[config.mk]
export PLATFORM = ihp-sg13g2
export DESIGN_NAME = harmonic_weighter
export DESIGN_NICKNAME = d
export VERILOG_FILES = /design/src/rtl/harmonic_weighter.sv
export SDC_FILE = /design/constraint.sdc
export NUM_CORES = 1
export LEC_CHECK = 0
export BUFFER_PORTS_ARGS = -buffer_cell sg13g2_buf_4
export CORE_UTILIZATION = 50
export DETAILED_ROUTE_END_ITERATION = 10
export GPL_ROUTABILITY_DRIVEN = 0
export PLACE_DENSITY = 0.66
export SLEW_MARGIN = 20
export SYNTH_ARGS = -nofsm -noshare
export SYNTH_HDL_FRONTEND = slang
export SYNTH_SLANG_ARGS = --single-unit
[constraint.sdc]
create_clock -name clk -period 3.2 [get_ports clk]
set_input_delay 0.16 -clock clk [delete_from_list [all_inputs] [get_ports clk]]
set_output_delay 0.16 -clock clk [all_outputs]
set_load 0.05 [all_outputs]
[src/rtl/harmonic_weighter.sv]
// harmonic_weighter
//
// Mixes the fundamental (h1) and the 2nd/3rd harmonic (h2/h3) sample streams
// into one signed 16-bit sample. The gain profile comes from the weight code.
// Gains are 5-bit unsigned coefficients in sixteenths.
//
// Build option:
//   HW_RAMP_EN  defined   -> after each accepted sample, each coefficient steps
//                            by at most 1 toward its target. This avoids clicks.
//               undefined -> coefficients load their targets on every accepted
//                            sample. That sample already uses the new profile.
//
// Ports:
//   clk         system clock
//   reset       synchronous, active-high reset
//   weight      gain profile code: 0/3 = (16,0,0), 1 = (8,4,4), 2 = (4,6,6)
//   in_valid    one-cycle pulse; h1/h2/h3 (and weight) are sampled this cycle
//   h1, h2, h3  signed input samples
//   sample_out  signed weighted sample; held between updates
//   out_valid   one-cycle pulse, two cycles after in_valid
module harmonic_weighter (
  input  logic        clk,
  input  logic        reset,
  input  logic [1:0]  weight,
  input  logic        in_valid,
  input  logic [15:0] h1,
  input  logic [15:0] h2,
  input  logic [15:0] h3,
  output logic [15:0] sample_out,
  output logic        out_valid
);

  localparam logic [4:0] CoefUnity = 5'd16;
  localparam logic [4:0] CoefZero  = 5'd0;

  // One step toward the target, or hold if already there.
  function automatic logic [4:0] step_toward(input logic [4:0] cur, input logic [4:0] tgt);
    if (cur < tgt) begin
      return cur + 5'd1;
    end else if (cur > tgt) begin
      return cur - 5'd1;
    end else begin
      return cur;
    end
  endfunction

  // The unsigned coefficient times the signed sample, computed at 23 bits.
  // The coefficient is zero-extended so it stays non-negative.
  function automatic logic signed [22:0] weigh(input logic [4:0] c, input logic [15:0] h);
    logic signed [22:0] c_ext;
    logic signed [22:0] h_ext;
    c_ext = $signed({18'd0, c});
    h_ext = $signed({{7{h[15]}}, h});
    return c_ext * h_ext;
  endfunction

  // Coefficient registers.
  logic [4:0] c1_q, c1_d;
  logic [4:0] c2_q, c2_d;
  logic [4:0] c3_q, c3_d;

  // Target profile decoded from weight.
  logic [4:0] t1, t2, t3;
  // Coefficients applied to the sample accepted this cycle.
  logic [4:0] m1, m2, m3;

  // Pipeline stage 1 (products) and stage 2 (output).
  logic signed [22:0] p1_q, p1_d;
  logic signed [22:0] p2_q, p2_d;
  logic signed [22:0] p3_q, p3_d;
  logic               v1_q, v1_d;
  logic [15:0]        sample_q, sample_d;
  logic               out_valid_q, out_valid_d;

  logic signed [22:0] acc;
  logic signed [22:0] acc_shr;

  always_comb begin
    t1 = CoefUnity;
    t2 = CoefZero;
    t3 = CoefZero;
    case (weight)
      2'd1: begin
        t1 = 5'd8;
        t2 = 5'd4;
        t3 = 5'd4;
      end
      2'd2: begin
        t1 = 5'd4;
        t2 = 5'd6;
        t3 = 5'd6;
      end
      default: begin
        t1 = CoefUnity;
        t2 = CoefZero;
        t3 = CoefZero;
      end
    endcase
  end

  always_comb begin
    c1_d = c1_q;
    c2_d = c2_q;
    c3_d = c3_q;
`ifdef HW_RAMP_EN
    // Mix with the current coefficients, then step them toward the target.
    m1 = c1_q;
    m2 = c2_q;
    m3 = c3_q;
    if (in_valid) begin
      c1_d = step_toward(c1_q, t1);
      c2_d = step_toward(c2_q, t2);
      c3_d = step_toward(c3_q, t3);
    end
`else
    // No ramp: the sample that carries a new weight already uses its profile.
    m1 = t1;
    m2 = t2;
    m3 = t3;
    if (in_valid) begin
      c1_d = t1;
      c2_d = t2;
      c3_d = t3;
    end
`endif
  end

  // Stage 1: register products only for accepted samples.
  always_comb begin
    p1_d = p1_q;
    p2_d = p2_q;
    p3_d = p3_q;
    v1_d = in_valid;
    if (in_valid) begin
      p1_d = weigh(m1, h1);
      p2_d = weigh(m2, h2);
      p3_d = weigh(m3, h3);
    end
  end

  // Stage 2: sum, scale by 1/16, saturate.
  // The three-term sum is at most 3 * 16 * 2^15 in magnitude, which fits in 23 bits.
  always_comb begin
    acc         = p1_q + p2_q + p3_q;
    acc_shr     = acc >>> 4;
    sample_d    = sample_q;
    out_valid_d = v1_q;
    if (v1_q) begin
      if (acc_shr > 23'sd32767) begin
        sample_d = 16'h7fff;
      end else if (acc_shr < -23'sd32768) begin
        sample_d = 16'h8000;
      end else begin
        sample_d = acc_shr[15:0];
      end
    end
  end

  always_ff @(posedge clk) begin
    if (reset) begin
      c1_q        <= CoefUnity;
      c2_q        <= CoefZero;
      c3_q        <= CoefZero;
      p1_q        <= '0;
      p2_q        <= '0;
      p3_q        <= '0;
      v1_q        <= 1'b0;
      sample_q    <= '0;
      out_valid_q <= 1'b0;
    end else begin
      c1_q        <= c1_d;
      c2_q        <= c2_d;
      c3_q        <= c3_d;
      p1_q        <= p1_d;
      p2_q        <= p2_d;
      p3_q        <= p3_d;
      v1_q        <= v1_d;
      sample_q    <= sample_d;
      out_valid_q <= out_valid_d;
    end
  end

  assign sample_out = sample_q;
  assign out_valid  = out_valid_q;

endmodule

==> results by group, run 1 <==
Timing
  – Final Hold Viols: 0
  – Worst Skew: 0.00989 ns
  – Worst slew pin tran: 0.349 ns
  – Min Tclk post-route: 3.12 ns
  – Fin crit share: 0.974
  – WHS: 0.0276 ns
  – Count of final setup violators: 0
  – Max-slew headroom: 0.861
  – Max-fanout violation count: 1
  – Max-slew violations: 0
  – Maximum clock rate: 321 MHz

Floorplan
  – Io pins: 70
  – Rows: 42
  – Die Ht: 196 microns
  – Core Area: 0.0255 sq mm
  – DIE AREA: 0.0385 sq mm
  – Width of the chip: 196 microns
  – Initial core utilization: 0.509
  – Tap Count: 0

Synth
  – Post-Syn Area: 0.0130 sq mm
  – Sequential-to-total area share from yosys stat: 0.271
  – Synth top area share: 0.271
  – #FFs+latches synth: 72
  – Synth area leader: dfrbpq_1
  – Cells after Synth: 1071
  – Cell with the most instances after synthesis: nor2_1
  – Post-synth top cells: nor2_1, o21ai_1, a21oi_1
  – Synth warnings: 1
  – Prevailing post-synth register cell: dfrbpq_1
  – Synth cell types: 34
  – Top post-synthesis cells by area: dfrbpq_1, xnor2_1, o21ai_1, nor2_1, a21oi_1
  – Synthesized area per cell: 12.1 sq um

Place
  – Port Buf Inserts: 69
  – Dpl cell area: 0.0142 sq mm
  – DP Cell Count: 1181
  – Detailed placement HPWL: 21200 microns

Detailed routing
  – Final wirelength: 26900 microns
  – Post-DRT Antenna Nets: 0
  – Pre-antenna DRT Iters: 5
  – Initial DRC count: 369
  – DRC violations left: 0
  – Vias: 7349
  – Vias per Instance: 5.87
  – WL/cell: 21.5 microns

Clock network
  – Sink Count: 72
  – Root buffer cell: buf_8
  – CTS H-tree lvls: 4
  – Worst skew pair latency: 0.29 ns
  – CTS tree: done
  – Cts bufs inserted: 17
  – Clk slew on worst S/H paths: 0.03 ns
  – Max clock buf depth: 2

Outcome
  – Failing checks: max-fanout violations
  – Status: finished, violations left

Pwr
  – Final Power: 2.96 mW
  – PwrDens: 193 mW/mm^2
  – Leakage Power: 708 nW
  – Worst VDD drop: 3890 uV

Global route
  – Vias in the first global route: 7257
  – Largest net degree at the start of global routing: 17
  – Gr usage total: 0.0908
  – First-pass GRT wire length: 42300 microns
  – Initial antenna violation count: 0
  – Gr ovfl total: 0

Worst setup path
  – Crit path largest cell delay: 0.21 ns
  – Max Fanout on Critical Path: 4
  – Worst Path Arrival: 3.30 ns
  – Worst Path Buf+Inv: 25
  – Most used cell, CP: buf_1
  – Delay-heaviest family, CP: buffers and inverters
  – WP data required: 3.38 ns
  – Critical path endpoint category: flop
  – WS Path Type: reg -> reg
  – CP Launch Type: flop
  – Slowest CP cell: dfrbpq_1

Cells and area
  – Fin nets: 1298
  – Syn-to-layout area delta: 18.2%
  – Layout Cells excl Fill: 1251
  – Design area: 0.0154 sq mm
  – Share of cells above drive strength 1: 0.0823
  – Antenna diode count: 0

Min path
  – Hold/Removal Path Class: in -> reg

Job
  – # Max-Cap Violations: 0
area by class of cell:
cell class / count / area (sq um)
Multi-Input combinational cell: 852 / 8410
Clock buffer: 17 / 749
Inverter: 43 / 234
Clock inverter: 8 / 43.5
Fill cell: 1466 / 10200
Tie cell: 72 / 523
Sequential cell: 72 / 3530
Timing Repair Buffer: 187 / 1880
state kept, by name, summed over array words and instances (netlist names):
register     flops
out_valid_d      1
p1_q            18
p2_q            18
p3_q            18
out_valid        1
sample_out      16
stage by stage:
| stage | setup TNS (ns) | util | setup slack [ns] |
|---|---|---|---|
| floorplan | 0 | - | 0.497 |
| global placement | 0 | 0.557 | 0.216 |
| detailed placement | 0 | 0.557 | 0.0336 |
| CTS | 0 | 0.588 | 0.0394 |
| global route | -0.542 | 0.602 | -0.200 |
| finish | 0 | 0.602 | 0.0827 |
report_power, final:
| group | internal [mW] | switching (mW) |
|---|---|---|
| clock network | 0.754 | 0.320 |
| registers | 1.29 | 0.0399 |
| logic | 0.236 | 0.326 |
| total | 2.28 | 0.685 |
final timing paths:
path / endpoint / slack [ns] / depth (start not counted) / start
hold / removal: sample_out[15]$_SDFFE_PP0P_ / 0.03 / 2 / reset
setup / recovery: sample_out[0]$_SDFFE_PP0P_ / 0.08 / 34 / p1_q[3]$_SDFFE_PP0P_
setup reg to reg: sample_out[0]$_SDFFE_PP0P_ / 0.08 / 34 / p1_q[3]$_SDFFE_PP0P_
hold reg to reg: sample_out[0]$_SDFFE_PP0P_ / 0.29 / 2 / sample_out[0]$_SDFFE_PP0P_
kinds of logic after synthesis:
group / after synthesis / share of synthesized area
compound gates: 302 / 0.233
other cells: 1 / 0.000558
buf+inv: 146 / 0.0812
flops: 72 / 0.271
xor+xnor: 103 / 0.115
mux: 5 / 0.00698
simple gates: 442 / 0.292
cell usage in the layout, fill, tap and decap left out, drive strengths merged:
cell type  netlist  final
or3              7      7
dfrbpq          72     72
o21ai          116    116
nand3b           5      5
and4            10     10
tiehi            1     72
nand3           29     29
and3             3      3
xor2            18     18
a21o            23     23
nor4             3      3
xnor2           85     85
nor2b           37     37
inv             43     51
a22oi           35     35
mux2             5      5
nand4           11     11
a221oi          24     24
nand2           85     85
buf            103    204
nor3            43     43
nand2b          35     35
or2             15     15
a21oi          104    104
and2            20     20
or4              1      1
nor2           138    138
routing by layer:
| layer | up-vias | wire (microns) | GRT usage |
|---|---|---|---|
| Metal1 | 3974 | - | - |
| Metal2 | 3223 | 13300 | 0.212 |
| Metal3 | 150 | 12800 | 0.156 |
| Metal4 | 2 | 792 | 0.000115 |
| Metal5 | - | 5 | 0 |
timing repair:
action / in CTS / in global routing
setup endpoints to repair: 0 / 15
setup buffers: 0 / 45
hold buffers: 0 / 0
resized for setup: 0 / 5
(Power assumes the default switching activity.)
==> run 2: changes to the inputs <==
--- a/config.mk
+++ b/config.mk
@@ -5,7 +5,7 @@
 export SDC_FILE = /design/constraint.sdc
 export NUM_CORES = 1
 export LEC_CHECK = 0
-export BUFFER_PORTS_ARGS = -buffer_cell sg13g2_buf_4
+export BUFFER_PORTS_ARGS = -buffer_cell sg13g2_buf_2
 export CORE_UTILIZATION = 50
 export DETAILED_ROUTE_END_ITERATION = 10
 export GPL_ROUTABILITY_DRIVEN = 0
==> results by group, run 2 (synthesis gave the netlist of run 1 again) <==
Timing
  – Count of final setup violators: 0 (unchanged)
  – Maximum clock rate: 334 MHz (+4.2%)
  – Max-fanout violation count: 1 (unchanged)
  – Worst slew pin tran: 0.362 ns (+0.0129 ns)
  – Fin crit share: 0.935 (-0.0393)
  – Max-slew headroom: 0.856 (-0.00517)
  – Min Tclk post-route: 2.99 ns (-0.126 ns)
  – Max-slew violations: 0 (unchanged)
  – Final Hold Viols: 0 (unchanged)
  – WHS: 0.0382 ns (+0.0106 ns)
  – Worst Skew: 0.00411 ns (-0.00578 ns)
  – Sum Neg Setup Slack: 0 ns (unchanged)

Place
  – DP Cell Count: 1181 (unchanged)
  – Detailed placement HPWL: 21100 microns (-0.21%)
  – Port Buf Inserts: 69 (unchanged)

Worst setup path
  – CP Cell Sequence: xnor2_1 -> nand3b_1 -> nand4_1 -> nand4_1 -> a21oi_2 -> o21ai_1 -> and4_1 -> or4_1 -> a221oi_1 -> or3_1 -> nand2_2 -> a221oi_1 -> a21oi_2 -> o21ai_1 -> buf_2 -> o21ai_1 -> a21oi_1
  – Crit path largest cell delay: 0.29 ns (+0.08 ns)
  – R2R Path Start: p2_q[3]$_SDFFE_PP0P_
  – Most used cell, CP: o21ai_1
  – Worst Path Buf+Inv: 1 (-96%)
  – Max Fanout on Critical Path: 8 (+4)
  – R2R Path End: sample_out[7]$_SDFFE_PP0P_
  – WP data required: 3.37 ns (about the same)
  – R2R setup slack: 0.21 ns (+0.13 ns)
  – Worst-case reg-to-reg path depth: 17 (-50%)
  – Worst Path Arrival: 3.16 ns (-0.14 ns)
  – Critical path endpoint category: flop
  – CP Launch Type: flop
  – Slowest CP cell: nand4_1
  – Delay-heaviest family, CP: simple AND/OR/NAND/NOR gates
  – WS Path Type: reg -> reg

Cells and area
  – # fillers: 1523 (+3.9%)
  – Fin nets: 1264 (-2.6%)
  – Share of cells above drive strength 1: 0.0813 (-0.000987)
  – Layout Cells excl Fill: 1217 (-2.7%)
  – Post-layout util: 0.577 (-0.0251)
  – Top Registers: p1_q x18, p2_q x18, p3_q x18
  – Most common cell after layout, fill and taps aside: nor2_1
  – Antenna diode count: 0 (unchanged)
  – Most frequent cells in the layout: nor2_1, o21ai_1, a21oi_1
  – Syn-to-layout area delta: 13.3%

Floorplan
  – Die Ht: 196 microns (unchanged)
  – Initial core utilization: 0.509 (unchanged)
  – Tap Count: 0 (unchanged)
  – Io pins: 70 (unchanged)
  – Rows: 42 (unchanged)
  – Width of the chip: 196 microns (unchanged)
  – DIE AREA: 0.0385 sq mm (unchanged)
  – Core Area: 0.0255 sq mm (unchanged)

Clock network
  – Clk slew on worst S/H paths: 0.03 ns (about the same)
  – Sink Count: 72 (unchanged)
  – CTS H-tree lvls: 4 (unchanged)
  – Root buffer cell: buf_8
  – Max clock buf depth: 2 (unchanged)
  – Cts bufs inserted: 17 (unchanged)
  – Worst skew pair latency: 0.30 ns (about the same)
  – CTS tree: done

Global route
  – GRT Metal3 Usage: 0.152 (-0.00426)
  – Gr ovfl total: 0 (unchanged)
  – GRT busiest layer: Metal2
  – First-pass GRT wire length: 41700 microns (-1.5%)
  – Metal4 global-route usage: 0.00184 (+0.00173)
  – Metal2 usage: 0.214 (+0.00184)
  – Initial antenna violation count: 0 (unchanged)
  – Gr usage total: 0.0904 (-0.000428)
  – Largest net degree at the start of global routing: 17 (unchanged)
  – Vias in the first global route: 7165 (-1.3%)

Pwr
  – Final Power: 2.93 mW (-1.1%)
  – Worst VDD drop: 11200 uV (+190%)
  – Switching portion of total power: 0.232 (+0.000342)
  – Internal power: 2.25 mW (-1.1%)
  – PwrDens: 199 mW/mm^2 (+3.2%)
  – Sequential power share: 0.452 (+0.004)
  – Switching power: 679 uW (-0.93%)
  – Comb pwr share: 0.181 (-0.009)
  – Clock share of power: 0.367 (+0.004)
  – Leakage Power: 730 nW (+3.2%)

Detailed routing
  – WL Metal4: 870 microns (+9.8%)
  – DRC violations left: 0 (unchanged)
  – WL/cell: 21.3 microns (-0.78%)
  – Vias: 7199 (-2.0%)
  – Pre-antenna DRT Iters: 4 (-1)
  – Final wirelength: 26000 microns (-3.5%)
  – Vias per Instance: 5.92 (+0.70%)
  – Post-DRT Antenna Nets: 0 (unchanged)
  – Initial DRC count: 359 (-2.7%)
  – Metal3 WL: 12200 microns (-4.3%)
  – Wl on Metal2: 12900 microns (-3.4%)

Min path
  – Hold endpoint: sample_out[15]$_SDFFE_PP0P_
  – Hold/Removal Path Class: in -> reg
  – Startpoint of the worst hold path: reset
  – Min-Delay Path Depth: 2 (unchanged)

Outcome
  – Status: finished, violations left
  – Failing checks: max-fanout violations

Job
  – # Max-Cap Violations: 0 (unchanged)
## run 2: changes by cell type in the layout (fill, tap and decap cells not counted)
cell,change
buf_4,-71
buf_2,+67
buf_1,-30
## run 2: through the flow
step	instance area, sq um	setup slack (ns)
final	14700	0.208
after global routing	14700	-0.0196
after CTS	14600	0.0996
after detailed placement	13900	0.114
after global placement	13900	0.229
after floorplan	13500	0.497
## run 2: how the worst max path moves through the flow
stage / startpoint / to / slack [ns] / cells after the start
finish: p2_q[3]$_SDFFE_PP0P_ / sample_out[7]$_SDFFE_PP0P_ / 0.21 / 17
global route: p2_q[5]$_SDFFE_PP0P_ / sample_out[8]$_SDFFE_PP0P_ / -0.02 / 18
CTS: p2_q[3]$_SDFFE_PP0P_ / sample_out[8]$_SDFFE_PP0P_ / 0.1 / 17
detailed placement: p2_q[3]$_SDFFE_PP0P_ / sample_out[8]$_SDFFE_PP0P_ / 0.11 / 17
global placement: p2_q[3]$_SDFFE_PP0P_ / sample_out[7]$_SDFFE_PP0P_ / 0.23 / 17
floorplan: p2_q[3]$_SDFFE_PP0P_ / sample_out[1]$_SDFFE_PP0P_ / 0.50 / 22
## run 2: layout make-up
cell class | count | area (sq um) | share of cell area
clock inverter | 8 | 43.5 | 0.00296
timing repair buffer | 153 | 1240 | 0.0841
multi-input combinational | 852 | 8410 | 0.571
clock buffer | 17 | 749 | 0.0509
sequential | 72 | 3530 | 0.239
tie | 72 | 523 | 0.0355
inverter | 43 | 234 | 0.0159
## run 2: power by group through the flow
| stage | clock (mW) | combinational, mW | sequential [mW] |
|---|---|---|---|
| finish | 1.08 | 0.530 | 1.33 |
| global route | 1.13 | 0.593 | 1.33 |
| CTS | 1.09 | 0.526 | 1.33 |
| detailed placement | 0 | 0.524 | 1.34 |
| global placement | 0 | 0.521 | 1.33 |
| floorplan | 0 | 0.397 | 1.34 |
## run 2: what timing repair did
| action | 4_1_cts | 5_1_grt |
|---|---|---|
| hold buffers | 0 | 0 |
| setup buffers | 0 | 11 |
| gates resized for setup | 0 | 3 |
| setup endpoints to repair | 0 | 14 |
## run 2: worst register-to-register path, stage by stage, from the launching register on
cell and delay, ns:
dfrbpq_1 0.21, xnor2_1 0.16, nand3b_1 0.11, nand4_1 0.08, nand4_1 0.29, a21oi_2 0.16, o21ai_1 0.13, and4_1 0.14
or4_1 0.29, a221oi_1 0.20, or3_1 0.20, nand2_2 0.09, a221oi_1 0.23, a21oi_2 0.15, o21ai_1 0.15, buf_2 0.15
o21ai_1 0.07, a21oi_1 0.08
## run 2: metal layers
layer / up-vias / part of all wire
Metal5: - / 0
Metal3: 130 / 0.47
Metal2: 3156 / 0.50
Metal1: 3913 / -
Metal4: 0 / 0.034
